$ cat config.mk
export PLATFORM = asap7
export DESIGN_NAME = vga_timing_gen
export DESIGN_NICKNAME = d
export VERILOG_FILES = /design/src/rtl/vga_timing_gen.sv
export SDC_FILE = /design/constraint.sdc
export NUM_CORES = 1
export LEC_CHECK = 0
export BUFFER_PORTS_ARGS = -buffer_cell BUFx4_ASAP7_75t_R
export CAP_MARGIN = 20
export CORE_MARGIN = 1
export CORE_UTILIZATION = 55
export CORNER = WC
export DETAILED_ROUTE_END_ITERATION = 10
export HOLD_SLACK_MARGIN = 2.0
export PLACE_DENSITY_LB_ADDON = 0.3
export RECOVER_POWER = 25
export SYNTH_ARGS = -nofsm -noshare
export SYNTH_HDL_FRONTEND = slang
export SYNTH_SLANG_ARGS = --single-unit
$ cat constraint.sdc
# times in ps, capacitances in fF
create_clock -name clk -period 590 [get_ports clk]
set_input_delay 88.5 -clock clk [delete_from_list [all_inputs] [get_ports clk]]
set_output_delay 88.5 -clock clk [all_outputs]
set_load 1 [all_outputs]
$ cat src/rtl/vga_timing_gen.sv
// rtl/vga_timing_gen.sv - parametrised VGA timing generator with registered pixel output stage
module vga_timing_gen #(
  parameter int H_VISIBLE  = 640,
  parameter int H_FRONT    = 16,
  parameter int H_SYNC     = 96,
  parameter int H_BACK     = 48,
  parameter int V_VISIBLE  = 480,
  parameter int V_FRONT    = 10,
  parameter int V_SYNC     = 2,
  parameter int V_BACK     = 33,
  parameter bit HSYNC_POL  = 1'b0,
  parameter bit VSYNC_POL  = 1'b0,
  parameter int COLOR_BITS = 1,
  parameter int CNT_W      = 10
) (
  input  logic                    clk,
  input  logic                    rst_n,
  input  logic                    pix_en,
  input  logic                    test_pattern,
  input  logic [3*COLOR_BITS-1:0] rgb_in,
  output logic [CNT_W-1:0]        xpix,
  output logic [CNT_W-1:0]        ypix,
  output logic                    hsync,
  output logic                    vsync,
  output logic                    de,
  output logic [COLOR_BITS-1:0]   red,
  output logic [COLOR_BITS-1:0]   green,
  output logic [COLOR_BITS-1:0]   blue,
  output logic                    line_start,
  output logic                    frame_start
);

  localparam int H_TOTAL = H_VISIBLE + H_FRONT + H_SYNC + H_BACK;
  localparam int V_TOTAL = V_VISIBLE + V_FRONT + V_SYNC + V_BACK;
  localparam int BAR_W   = H_VISIBLE / 8;

  localparam logic [CNT_W-1:0] H_LAST   = CNT_W'(H_TOTAL - 1);
  localparam logic [CNT_W-1:0] V_LAST   = CNT_W'(V_TOTAL - 1);
  localparam logic [CNT_W-1:0] H_VIS    = CNT_W'(H_VISIBLE);
  localparam logic [CNT_W-1:0] V_VIS    = CNT_W'(V_VISIBLE);
  localparam logic [CNT_W-1:0] HS_FIRST = CNT_W'(H_VISIBLE + H_FRONT);
  localparam logic [CNT_W-1:0] HS_LAST  = CNT_W'(H_VISIBLE + H_FRONT + H_SYNC - 1);
  localparam logic [CNT_W-1:0] VS_FIRST = CNT_W'(V_VISIBLE + V_FRONT);
  localparam logic [CNT_W-1:0] VS_LAST  = CNT_W'(V_VISIBLE + V_FRONT + V_SYNC - 1);
  localparam logic [CNT_W-1:0] BAR_LAST = CNT_W'(BAR_W - 1);

  logic [CNT_W-1:0]        h_cnt;
  logic [CNT_W-1:0]        v_cnt;
  logic [CNT_W-1:0]        bar_sub;
  logic [2:0]              bar_idx;
  logic                    h_wrap;
  logic                    v_wrap;
  logic                    hs_act;
  logic                    vs_act;
  logic                    visible;
  logic [2:0]              bar_code;
  logic [3*COLOR_BITS-1:0] bar_rgb;
  logic [3*COLOR_BITS-1:0] pix_rgb;

  assign h_wrap = (h_cnt == H_LAST);
  assign v_wrap = (v_cnt == V_LAST);

  // The request coordinate is the live counter, so the frame logic sees it a cycle ahead of the pins.
  assign xpix = h_cnt;
  assign ypix = v_cnt;

  // Raster counters: h runs every enabled pixel, v steps on each h wrap.
  always_ff @(posedge clk or negedge rst_n) begin
    if (!rst_n) begin
      h_cnt <= '0;
      v_cnt <= '0;
    end else if (pix_en) begin
      if (h_wrap) begin
        h_cnt <= '0;
        v_cnt <= v_wrap ? '0 : v_cnt + 1'b1;
      end else begin
        h_cnt <= h_cnt + 1'b1;
      end
    end
  end

  // Bar tracker follows h_cnt so the bar index is ready without dividing h_cnt by the bar width.
  always_ff @(posedge clk or negedge rst_n) begin
    if (!rst_n) begin
      bar_sub <= '0;
      bar_idx <= '0;
    end else if (pix_en) begin
      if (h_wrap) begin
        bar_sub <= '0;
        bar_idx <= '0;
      end else if (bar_sub == BAR_LAST) begin
        bar_sub <= '0;
        bar_idx <= bar_idx + 3'd1;
      end else begin
        bar_sub <= bar_sub + 1'b1;
      end
    end
  end

  // Region decode and colour selection for the pixel the counters currently point at.
  always_comb begin
    hs_act   = 1'b0;
    vs_act   = 1'b0;
    visible  = 1'b0;
    bar_code = 3'd0;
    bar_rgb  = '0;
    pix_rgb  = '0;

    hs_act   = (h_cnt >= HS_FIRST) && (h_cnt <= HS_LAST);
    vs_act   = (v_cnt >= VS_FIRST) && (v_cnt <= VS_LAST);
    visible  = (h_cnt < H_VIS) && (v_cnt < V_VIS);

    // Bars run white to black, so the code is the bit-inverse of the bar index.
    bar_code = ~bar_idx;
    bar_rgb  = {{COLOR_BITS{bar_code[2]}}, {COLOR_BITS{bar_code[1]}}, {COLOR_BITS{bar_code[0]}}};

    if (visible) begin
      pix_rgb = test_pattern ? bar_rgb : rgb_in;
    end
  end

  // Output stage: everything sent to the pins is registered together so sync, de and colour stay aligned.
  always_ff @(posedge clk or negedge rst_n) begin
    if (!rst_n) begin
      hsync       <= ~HSYNC_POL;
      vsync       <= ~VSYNC_POL;
      de          <= 1'b0;
      red         <= '0;
      green       <= '0;
      blue        <= '0;
      line_start  <= 1'b0;
      frame_start <= 1'b0;
    end else if (pix_en) begin
      hsync              <= hs_act ? HSYNC_POL : ~HSYNC_POL;
      vsync              <= vs_act ? VSYNC_POL : ~VSYNC_POL;
      de                 <= visible;
      {red, green, blue} <= pix_rgb;
      line_start         <= (h_cnt == '0);
      frame_start        <= (h_cnt == '0) && (v_cnt == '0);
    end
  end

endmodule

==> flow_metrics.tcl, run 1 <==
set metrics [dict create \
    status "finished, final reports clean" \
    most-common-layout-cells "DFFASRHQNx1_ASAP7_75t_R (41), TIEHIx1_ASAP7_75t_R (41), INVx1_ASAP7_75t_R (36), BUFx4_ASAP7_75t_R (33), AND3x1_ASAP7_75t_R (18)" \
    critical_path.reg2reg.startpoint "xpix[0]" \
    via_count 2205 \
    ioPinCount 35 \
    coreArea_sq_um 54.7 \
    post_synth.cell_area_avg_sq_um 0.147 \
    clock_sink_count 41 \
    synth.cell_area_sq_um 31.2 \
    totalWireLength_microns 540 \
    insertedDiodeCount 0 \
    rrSetupSlack_ps 109 \
    worstPathCellList "OR4x1, OR3x1, OR3x1, XNOR2x2, AND2x2" \
    grt_use_total 0.0811 \
    drt_pre_antenna_iters 3 \
    cts.clk_slew.worst_paths_ps 57 \
    worstPathArrival_ps 537 \
    critical_path.n_buffers_inverters 0 \
    floorplan.initialDensity 0.571 \
    total_leakage_power_uw 0.356 \
    cts_htree_levels 2 \
    max_stage_delay_ps 129 \
    timing.critical_path.from_type "register" \
    clk-insertion-delay-late_ps 81 \
    grt_pass1_wl_microns 933 \
    hold-path-endpoint "blue" \
    worst-r2r-cell-count 5 \
    synthToLayoutAreaGrowth_pct 23.6 \
    die_h_microns 9.54 \
    critical_path_peak_fanout 14 \
    yosysTopAreaCell "DFFASRHQNx1_ASAP7_75t_R" \
    holdCritStartpoint "pix_en" \
    setup_skew_ps 8.93 \
    critPathCaptureType "register" \
    final_max_slew_viol_count 0 \
    first_global_vias 2051 \
    route.detailed.drc 0 \
    dpl-instance-area_sq_um 38.0 \
    gpl.final_weighted_congestion 0.566 \
    finish.net_count 299 \
    timing.max_slew.rel_slack 0.145 \
    cap_viol_max_count 0 \
    cp_common_cell "OR3x1_ASAP7_75t_R" \
    max-vdd-ir-drop_uv 1310 \
    post_route_cells_drive_above_1_share 0.321 \
    core.rowCount 27 \
    synth.yosys.seq_area_share 0.498 \
    postCtsSetupBuffers 0 \
    crit_slowest_cell "DFFASRHQNx1_ASAP7_75t_R" \
    dr.first_iter.drc_count 42 \
    finalCritPeriodShare 0.815 \
    clock_tree_from_tritoncts "done" \
    avgRoutedWirePerCell_microns 1.56 \
    globalRoute.totalOverflow 0 \
    hold_violation_count_in_the_final_report 0 \
    cts_root_buffer "BUFx2_ASAP7_75t_R" \
    criticalPathCategory "reg2reg" \
    reg2reg_to "ypix[0]" \
    die_w_microns 9.54 \
    cts_buffer_depth 2 \
    final_setup_violating_endpoints 0 \
    timing.setup.tns_ps 0 \
    pwr_density_cell_mw_per_mm2 5490 \
    worst_ep_required_ps 646 \
    clock_buffer_count_from_cts 5 \
    timing.hold.worst.class "in2reg" \
    post_synth_num_cell_types 27 \
    cts_hold_fix_bufs 0 \
    cts-resized-gates 0 \
    per_cell_via_count_in_the_routed_design 6.35 \
    post_synth_main_area_contributors "DFFASRHQNx1_ASAP7_75t_R (50%), XNOR2x2_ASAP7_75t_R (6.7%), AND3x1_ASAP7_75t_R (5.0%), INVx1_ASAP7_75t_R (5.0%), OR3x1_ASAP7_75t_R (4.5%)" \
    design.die.area_sq_um 90.9 \
    grt_max_degree 42 \
    final_period_minus_worst_setup_slack_ps 481 \
    number_of_storage_elements_in_the_synthesis_netlist 41 \
    cp_top_family "simple AND/OR/NAND/NOR gates" \
    max_slew.worst_pin.slew_ps 274 \
    syn-instance-count 212 \
    grt_setup_unrepaired "false" \
    dp_hpwl_microns 418 \
    postRouteAntennaNets 0 \
    timing.fmax_ghz 2.08 \
    final.fill_count 299 \
    hold_path_depth 2 \
    layout.cell_area.non_filler_sq_um 38.6 \
    synthDominantCellAreaShare 0.498 \
    portBuffers 34 \
    ys_warn_count 1 \
]
==> logic make-up after synthesis <==
| kind of cell | after synthesis | share of synthesized area |
|---|---|---|
| compound gates | 26 | 0.0929 |
| xor+xnor | 18 | 0.0929 |
| buf+inv | 43 | 0.0658 |
| flops | 41 | 0.498 |
| other cells | 1 | 0.00140 |
| simple gates | 83 | 0.249 |
==> stage by stage <==
| step | hold WS [ps] | total power [uW] | cells | util | setup slack [ps] |
|---|---|---|---|---|---|
| after floorplan | 45.7 | 154 | 252 | - | 131 |
| after global placement | 83.6 | 179 | 339 | 0.694 | 88.3 |
| after detailed placement | 83.7 | 180 | 339 | 0.694 | 84.5 |
| after CTS | 25.1 | 212 | 347 | 0.706 | 109 |
| after global routing | 28.2 | 220 | 347 | 0.706 | 99.7 |
| final | 35.5 | 212 | 347 | 0.706 | 109 |
==> cells in the mapped netlist (all sizes together) <==
library cell	number
AND2	10
AND3	18
AND4	7
AND5	1
AO21	5
AO32	1
AOI21	3
BUF	5
DFFASRHQN	41
INV	38
NAND2	7
NOR2	3
OA21	5
OAI21	9
OAI22	3
OR2	6
OR3	16
OR4	11
OR5	4
TIEHI	1
XNOR2	14
XOR2	4
==> worst max-delay path by stage <==
stage / depth (start not counted) / from / slack, ps / to
final: 5 / xpix[0] / 109 / ypix[0]
after global routing: 5 / xpix[0] / 100 / ypix[0]
after CTS: 5 / xpix[0] / 109 / ypix[0]
after floorplan: 5 / xpix[3] / 131 / ypix[8]
after detailed placement: 7 / pix_en / 84 / ypix[8]
after global placement: 7 / pix_en / 88 / ypix[8]
==> worst register-to-register path, stage by stage, from the launching register on <==
cell and delay [ps]:
DFFASRHQNx1_ASAP7_75t_R 129, OR4x1_ASAP7_75t_R 73, OR3x1_ASAP7_75t_R 66, OR3x1_ASAP7_75t_R 98, XNOR2x2_ASAP7_75t_R 62, AND2x2_ASAP7_75t_R 29
==> layout make-up <==
class | count | area (sq um) | share of cell area
Sequential cell | 41 | 15.5 | 0.403
Clock buffer | 7 | 0.612 | 0.0159
Inverter | 38 | 1.69 | 0.0438
Tap cell | 54 | 1.57 | 0.0408
Clock inverter | 1 | 0.0729 | 0.00189
Tie cell | 41 | 1.79 | 0.0465
Timing Repair Buffer | 38 | 3.73 | 0.0967
Multi-Input combinational cell | 127 | 13.6 | 0.352
==> per-layer routing <==
metal / vias to the layer above / track usage / wire length [microns]
M6: 0 / 0 / 0
M3: 154 / 0.153 / 261
M5: 0 / 0.0293 / 21
M2: 1198 / 0.188 / 191
M7: - / 0 / 0
M4: 28 / 0.0285 / 66
M1: 825 / - / -
==> state kept, by name, indices dropped and copies added (netlist names) <==
register and cells:
green 1, line_start 1, blue 1, xpix 10, de 1, ypix 10, hsync 1, bar_sub 10
red 1, frame_start 1, vsync 1, bar_idx 3
==> power breakdown <==
group / internal (uW) / switching, uW
Sequential: 77.4 / 19.7
Clock: 13.1 / 20.4
Combinational: 48.2 / 32.7
Total: 139 / 72.7
Note: power is estimated with default switching activity, not from simulation.
==> run 2, diff against run 1 <==
--- a/config.mk
+++ b/config.mk
@@ -8,7 +8,7 @@
 export BUFFER_PORTS_ARGS = -buffer_cell BUFx4_ASAP7_75t_R
 export CAP_MARGIN = 20
 export CORE_MARGIN = 1
-export CORE_UTILIZATION = 55
+export CORE_UTILIZATION = 52
 export CORNER = WC
 export DETAILED_ROUTE_END_ITERATION = 10
 export HOLD_SLACK_MARGIN = 2.0
==> constraint.sdc (replaced) <==
# times in ps, capacitances in fF
create_clock -name clk -period 410 [get_ports clk]
set_input_delay 61.5 -clock clk [delete_from_list [all_inputs] [get_ports clk]]
set_output_delay 61.5 -clock clk [all_outputs]
set_load 1 [all_outputs]
==> run 2 against run 1 <==
  * Highest routed layer unchanged
  * Clock power increased by 47%
  * Sequential power up 34%
  * Sequential share of layout area is 3.2 points lower
  * Worst setup slack got worse by 130 ps
  * Clock skew is 0.44 ps lower
  * Largest cell class unchanged
  * The run now ends with setup timing unresolved
  * First-iteration DRC count rose by 12%
==> flow_metrics.tcl, run 2 (synthesis results as in run 1) <==
set metrics [dict create \
    status "complete, but fails checks" \
    failed_checks "setup timing" \
    m4RoutedLength_microns 56 \
    core.rowCount 28 \
    design.die.area_sq_um 95.0 \
    synthToLayoutAreaGrowth_pct 34.4 \
    totalWireLength_microns 604 \
    insertedDiodeCount 0 \
    finalCritPeriodShare 1.05 \
    stdcell_count 392 \
    timing.critical_path.from_type "register" \
    rrSetupSlack_ps -22 \
    hold_violation_count_in_the_final_report 0 \
    internal_power_uw 218 \
    wl_m3_microns 303 \
    worstPathArrival_ps 488 \
    clock_buffer_count_from_cts 5 \
    switching_share 0.342 \
    grt_use_total 0.0799 \
    cap_viol_max_count 0 \
    setup_skew_ps 8.49 \
    net_switching_power_figure_uw 114 \
    final_max_slew_viol_count 0 \
    most-common-layout-cells "BUFx2_ASAP7_75t_R (43), DFFASRHQNx1_ASAP7_75t_R (41), TIEHIx1_ASAP7_75t_R (41), INVx1_ASAP7_75t_R (36), BUFx4_ASAP7_75t_R (33)" \
    holdCritStartpoint "test_pattern" \
    globalRoute.totalOverflow 0 \
    floorplan.initialDensity 0.535 \
    hold_path_depth 3 \
    max-vdd-ir-drop_uv 2140 \
    cts_root_buffer "BUFx2_ASAP7_75t_R" \
    route.detailed.drc 0 \
    die_w_microns 9.75 \
    timing.max_slew.rel_slack 0.121 \
    fin_util 0.719 \
    grt_setup_unrepaired "true" \
    grt_pass1_wl_microns 994 \
    top_layer "M5" \
    gpl.final_weighted_congestion 0.553 \
    dpl.cell_count 375 \
    drt_pre_antenna_iters 3 \
    dr.first_iter.drc_count 47 \
    timing.hold.worst.class "in2reg" \
    final_period_minus_worst_setup_slack_ps 432 \
    critical_path_peak_fanout 5 \
    dp_hpwl_microns 455 \
    pwr_density_cell_mw_per_mm2 7920 \
    post_route_cells_drive_above_1_share 0.408 \
    postLayoutSetupSlackWorst_ps -21.8 \
    postRouteAntennaNets 0 \
    coreArea_sq_um 58.4 \
    worst-r2r-cell-count 5 \
    reg2reg_to "ypix[6]" \
    whs_ps 21.8 \
    first_global_vias 2162 \
    timing.setup.tns_ps -100 \
    die_h_microns 9.75 \
    avgRoutedWirePerCell_microns 1.54 \
    final.fill_count 308 \
    cts.clk_slew.worst_paths_ps 62 \
    clk-insertion-delay-late_ps 82 \
    via_count 2422 \
    hold-path-endpoint "green" \
    cts_htree_levels 2 \
    finish.net_count 342 \
    timing.fmax_ghz 2.32 \
    per_cell_via_count_in_the_routed_design 6.18 \
    clock_sink_count 41 \
    final_setup_violating_endpoints 8 \
    seqPwrFrac 0.391 \
    routedLengthm2_microns 217 \
    crit_slowest_cell "DFFASRHQNx1_ASAP7_75t_R" \
    criticalPathCategory "reg2reg" \
    max_stage_delay_ps 104 \
    clock_tree_from_tritoncts "done" \
    combPwrFrac 0.461 \
    mostFrequentLayoutCell "BUFx2_ASAP7_75t_R" \
    portBuffers 34 \
    critPathCaptureType "register" \
    cts_buffer_depth 2 \
    worstPathCellList "OR4x1, OR3x1, OR5x2, BUFx2, XNOR2x2" \
    total_leakage_power_uw 0.414 \
    max_slew.worst_pin.slew_ps 281 \
    clkPwrFrac 0.148 \
    worst_ep_required_ps 466 \
    grt_max_degree 42 \
    critical_path.reg2reg.startpoint "xpix[2]" \
    ioPinCount 35 \
]
==> run 2: worst max path at each step <==
stage               slack (ps)  cells after the start      end     from
finish                     -22                      5  ypix[6]  xpix[2]
global route               -26                      5  ypix[8]  xpix[3]
CTS                        -26                      5  ypix[8]  xpix[3]
detailed placement         -19                      5  ypix[8]  xpix[1]
global placement           -10                      5  ypix[8]  xpix[1]
floorplan                  -39                      5  ypix[8]  xpix[2]
==> run 2: power by group through the flow <==
stage	Clock, uW	Sequential [uW]	Combinational, uW
after floorplan	0	140	81.4
after global placement	0	132	145
after detailed placement	0	132	146
after CTS	50.0	130	149
after global routing	52.2	132	160
final	49.4	130	153
==> run 2: metrics by stage <==
step	power [uW]	worst slack [ps]	instance area [sq um]
2_1_floorplan	222	-39.2	33.0
3_3_place_gp	276	-9.76	40.5
3_5_place_dp	278	-18.9	40.5
4_1_cts	328	-26.2	41.5
5_1_grt	344	-25.7	42.0
6_report	333	-21.8	42.0
==> run 2: final cells by class <==
| class | instances | area, sq um | area share |
|---|---|---|---|
| inverters | 38 | 1.69 | 0.0403 |
| tie cells | 41 | 1.79 | 0.0427 |
| repair buffers | 81 | 7.01 | 0.167 |
| well taps | 56 | 1.63 | 0.0389 |
| multi-input cells | 127 | 13.6 | 0.324 |
| clock inverters | 2 | 0.160 | 0.00382 |
| flip-flops and latches | 41 | 15.5 | 0.370 |
| clock buffers | 6 | 0.539 | 0.0129 |
==> run 2: critical path, delay by kind of cell, from the launching register on <==
family	cells	cell delay, ps
XOR/XNOR	1	42
buffers and inverters	1	42
flip-flops	1	104
AND/OR/NAND/NOR	3	218
==> run 2: routing by layer <==
| metal | up-vias | track usage |
|---|---|---|
| M1 | 912 | - |
| M4 | 30 | 0.0211 |
| M5 | 0 | 0.0347 |
| M2 | 1329 | 0.175 |
| M7 | - | 0 |
| M3 | 151 | 0.160 |
| M6 | 0 | 0 |
==> run 2: what timing repair did <==
| item | in CTS | in global routing |
|---|---|---|
| cloned | 0 | 0 |
| pin swaps | 5 | 6 |
| setup buffers | 2 | 6 |
| endpoints found under the setup margin | 7 | 17 |
| endpoints found under the hold margin | 39 | 0 |
| gates resized for setup | 2 | 4 |
| hold buffers | 1 | 0 |
==> run 3, diff against run 2 <==
--- a/config.mk
+++ b/config.mk
@@ -5,10 +5,12 @@
 export SDC_FILE = /design/constraint.sdc
 export NUM_CORES = 1
 export LEC_CHECK = 0
-export BUFFER_PORTS_ARGS = -buffer_cell BUFx4_ASAP7_75t_R
+export BUFFER_PORTS_ARGS = -buffer_cell BUFx2_ASAP7_75t_R
 export CAP_MARGIN = 20
+export CELL_PAD_IN_SITES_DETAIL_PLACEMENT = 0
+export CELL_PAD_IN_SITES_GLOBAL_PLACEMENT = 2
 export CORE_MARGIN = 1
-export CORE_UTILIZATION = 52
+export CORE_UTILIZATION = 35
 export CORNER = WC
 export DETAILED_ROUTE_END_ITERATION = 10
 export HOLD_SLACK_MARGIN = 2.0
==> run 3 against run 2 <==
  * Via count decreased by 6.0%
  * Total power down 2.1%
  * Global-route usage shrank 1.8 points
  * Critical endpoint unchanged
  * Flip-flop and latch count unchanged
  * Non-clock buffer count fell by 4
  * Clock power increased by 15%
  * Sequential share of layout area up 0.55 points
  * The run still ends with setup timing unresolved
==> flow_metrics.tcl, run 3 (synthesis results as in run 1) <==
set metrics [dict create \
    clock_sink_count 41 \
    cts.clk_slew.worst_paths_ps 57 \
    hold_path_depth 4 \
    total_leakage_power_uw 0.387 \
    fin_util 0.479 \
    postRouteAntennaNets 0 \
    grt_use_total 0.0616 \
    worstPathArrival_ps 489 \
    critical_path.reg2reg.startpoint "xpix[2]" \
    cap_viol_max_count 0 \
    insertedDiodeCount 0 \
    worst_ep_required_ps 464 \
    clk-insertion-delay-late_ps 80 \
    portBuffers 34 \
    dp_hpwl_microns 495 \
    timing.fmax_ghz 2.30 \
    floorplan.initialDensity 0.362 \
    critical_path_peak_fanout 5 \
    via_count 2277 \
    finish.net_count 338 \
    grt_max_degree 27 \
    status "complete, but fails checks" \
    timing.hold.worst.class "in2reg" \
    startpoint "xpix[2]" \
    core.rowCount 34 \
    dpl-instance-area_sq_um 39.9 \
    routedLengthm2_microns 258 \
    hold_violation_count_in_the_final_report 0 \
    globalRoute.totalOverflow 0 \
    cts_buffer_depth 2 \
    per_cell_via_count_in_the_routed_design 5.69 \
    max_slew.worst_pin.slew_ps 177 \
    final_max_slew_viol_count 0 \
    clock_tree_from_tritoncts "done" \
    stdcell_count 400 \
    first_global_vias 2184 \
    coreArea_sq_um 86.3 \
    route.detailed.drc 0 \
    cts_root_buffer "BUFx2_ASAP7_75t_R" \
    max-vdd-ir-drop_uv 2290 \
    pwr_density_cell_mw_per_mm2 7880 \
    grt_setup_unrepaired "true" \
    postLayoutSetupSlackWorst_ps -24.5 \
    avgRoutedWirePerCell_microns 1.58 \
    grt_pass1_wl_mm 1.05 \
    criticalPathCategory "reg2reg" \
    mostFrequentLayoutCell "BUFx2_ASAP7_75t_R" \
    setup_skew_ps 7.70 \
    gpl.final_weighted_congestion 0.546 \
    post_route_cells_drive_above_1_share 0.401 \
    cts_htree_levels 2 \
    worst-r2r-cell-count 5 \
    synthToLayoutAreaGrowth_pct 32.4 \
    totalWireLength_microns 632 \
    most-common-layout-cells "BUFx2_ASAP7_75t_R (75), DFFASRHQNx1_ASAP7_75t_R (41), TIEHIx1_ASAP7_75t_R (41), INVx1_ASAP7_75t_R (36), AND3x1_ASAP7_75t_R (18)" \
    ioPinCount 35 \
    design.die.area_sq_um 131 \
    die_w_microns 11.4 \
    die_h_microns 11.4 \
    m4RoutedLength_microns 37 \
    timing.critical_path.from_type "register" \
    timing.max_slew.rel_slack 0.447 \
    wl_m3_microns 305 \
    timing.setup.tns_ps -88.0 \
    finalCritPeriodShare 1.06 \
    failed_checks "setup timing" \
    dr.first_iter.drc_count 37 \
    layout.cell_area.non_filler_sq_um 41.3 \
    final_setup_violating_endpoints 9 \
    holdCritStartpoint "rgb_in[2]" \
    final_period_minus_worst_setup_slack_ps 435 \
    drt_pre_antenna_iters 3 \
    critPathCaptureType "register" \
    clock_buffer_count_from_cts 5 \
    dpl.cell_count 385 \
]
==> run 3: cell count changes in the layout (fill, tap and decap cells not counted), sizes merged <==
cell / previous run / this run
INV: 40 / 38
BUF: 87 / 85
==> run 3: repair_timing <==
item,4_1_cts,5_1_grt
hold buffers,1,1
setup buffers,2,3
resized for setup,2,1
hold endpoints to repair,15,2
pin swaps,2,4
endpoints found under the setup margin,7,12
==> run 3: worst max-delay path, stage by stage, from the launching register on <==
cell and delay (ps):
DFFASRHQNx1_ASAP7_75t_R 105, OR4x1_ASAP7_75t_R 68, OR3x1_ASAP7_75t_R 56, OR5x2_ASAP7_75t_R 98, BUFx2_ASAP7_75t_R 41, XNOR2x2_ASAP7_75t_R 42
==> run 3: final cells by class <==
class | instances | area (sq um)
Tie cell | 41 | 1.79
Inverter | 38 | 1.69
Sequential cell | 41 | 15.5
Multi-Input combinational cell | 127 | 13.6
Clock buffer | 8 | 0.846
Timing Repair Buffer | 77 | 5.90
Tap cell | 68 | 1.98
Fill cell | 483 | 44.9
==> run 3: final timing paths <==
| check | endpoint | slack, ps |
|---|---|---|
| max | ypix[6] | -25 |
| min | red | 21 |
| min reg2reg | green | 81 |
| min in group asynchronous | ypix[7] | 28 |
| max in group asynchronous | bar_sub[5] | 215 |
| max reg2reg | ypix[6] | -25 |
==> run 3: routing by layer <==
metal / share of wire / GRT usage / vias up
M7: 0 / 0 / -
M4: 0.059 / 0.0159 / 25
M3: 0.48 / 0.119 / 91
M1: - / - / 902
M2: 0.41 / 0.141 / 1259
M6: 0 / 0 / 0
M5: 0.047 / 0.0258 / 0
==> run 3: report_power, final <==
part	switching, uW	internal, uW
Clock	29.0	27.6
Sequential	18.8	111
Combinational	61.6	76.9
==> run 3: stage by stage <==
step | hold slack, ps | worst slack, ps | power (uW)
floorplan | 18.7 | -39.2 | 222
global placement | 81.9 | -11.3 | 270
detailed placement | 82.6 | -14.6 | 270
CTS | 4.99 | -24.3 | 327
global route | 11.7 | -32.1 | 340
finish | 20.7 | -24.5 | 326
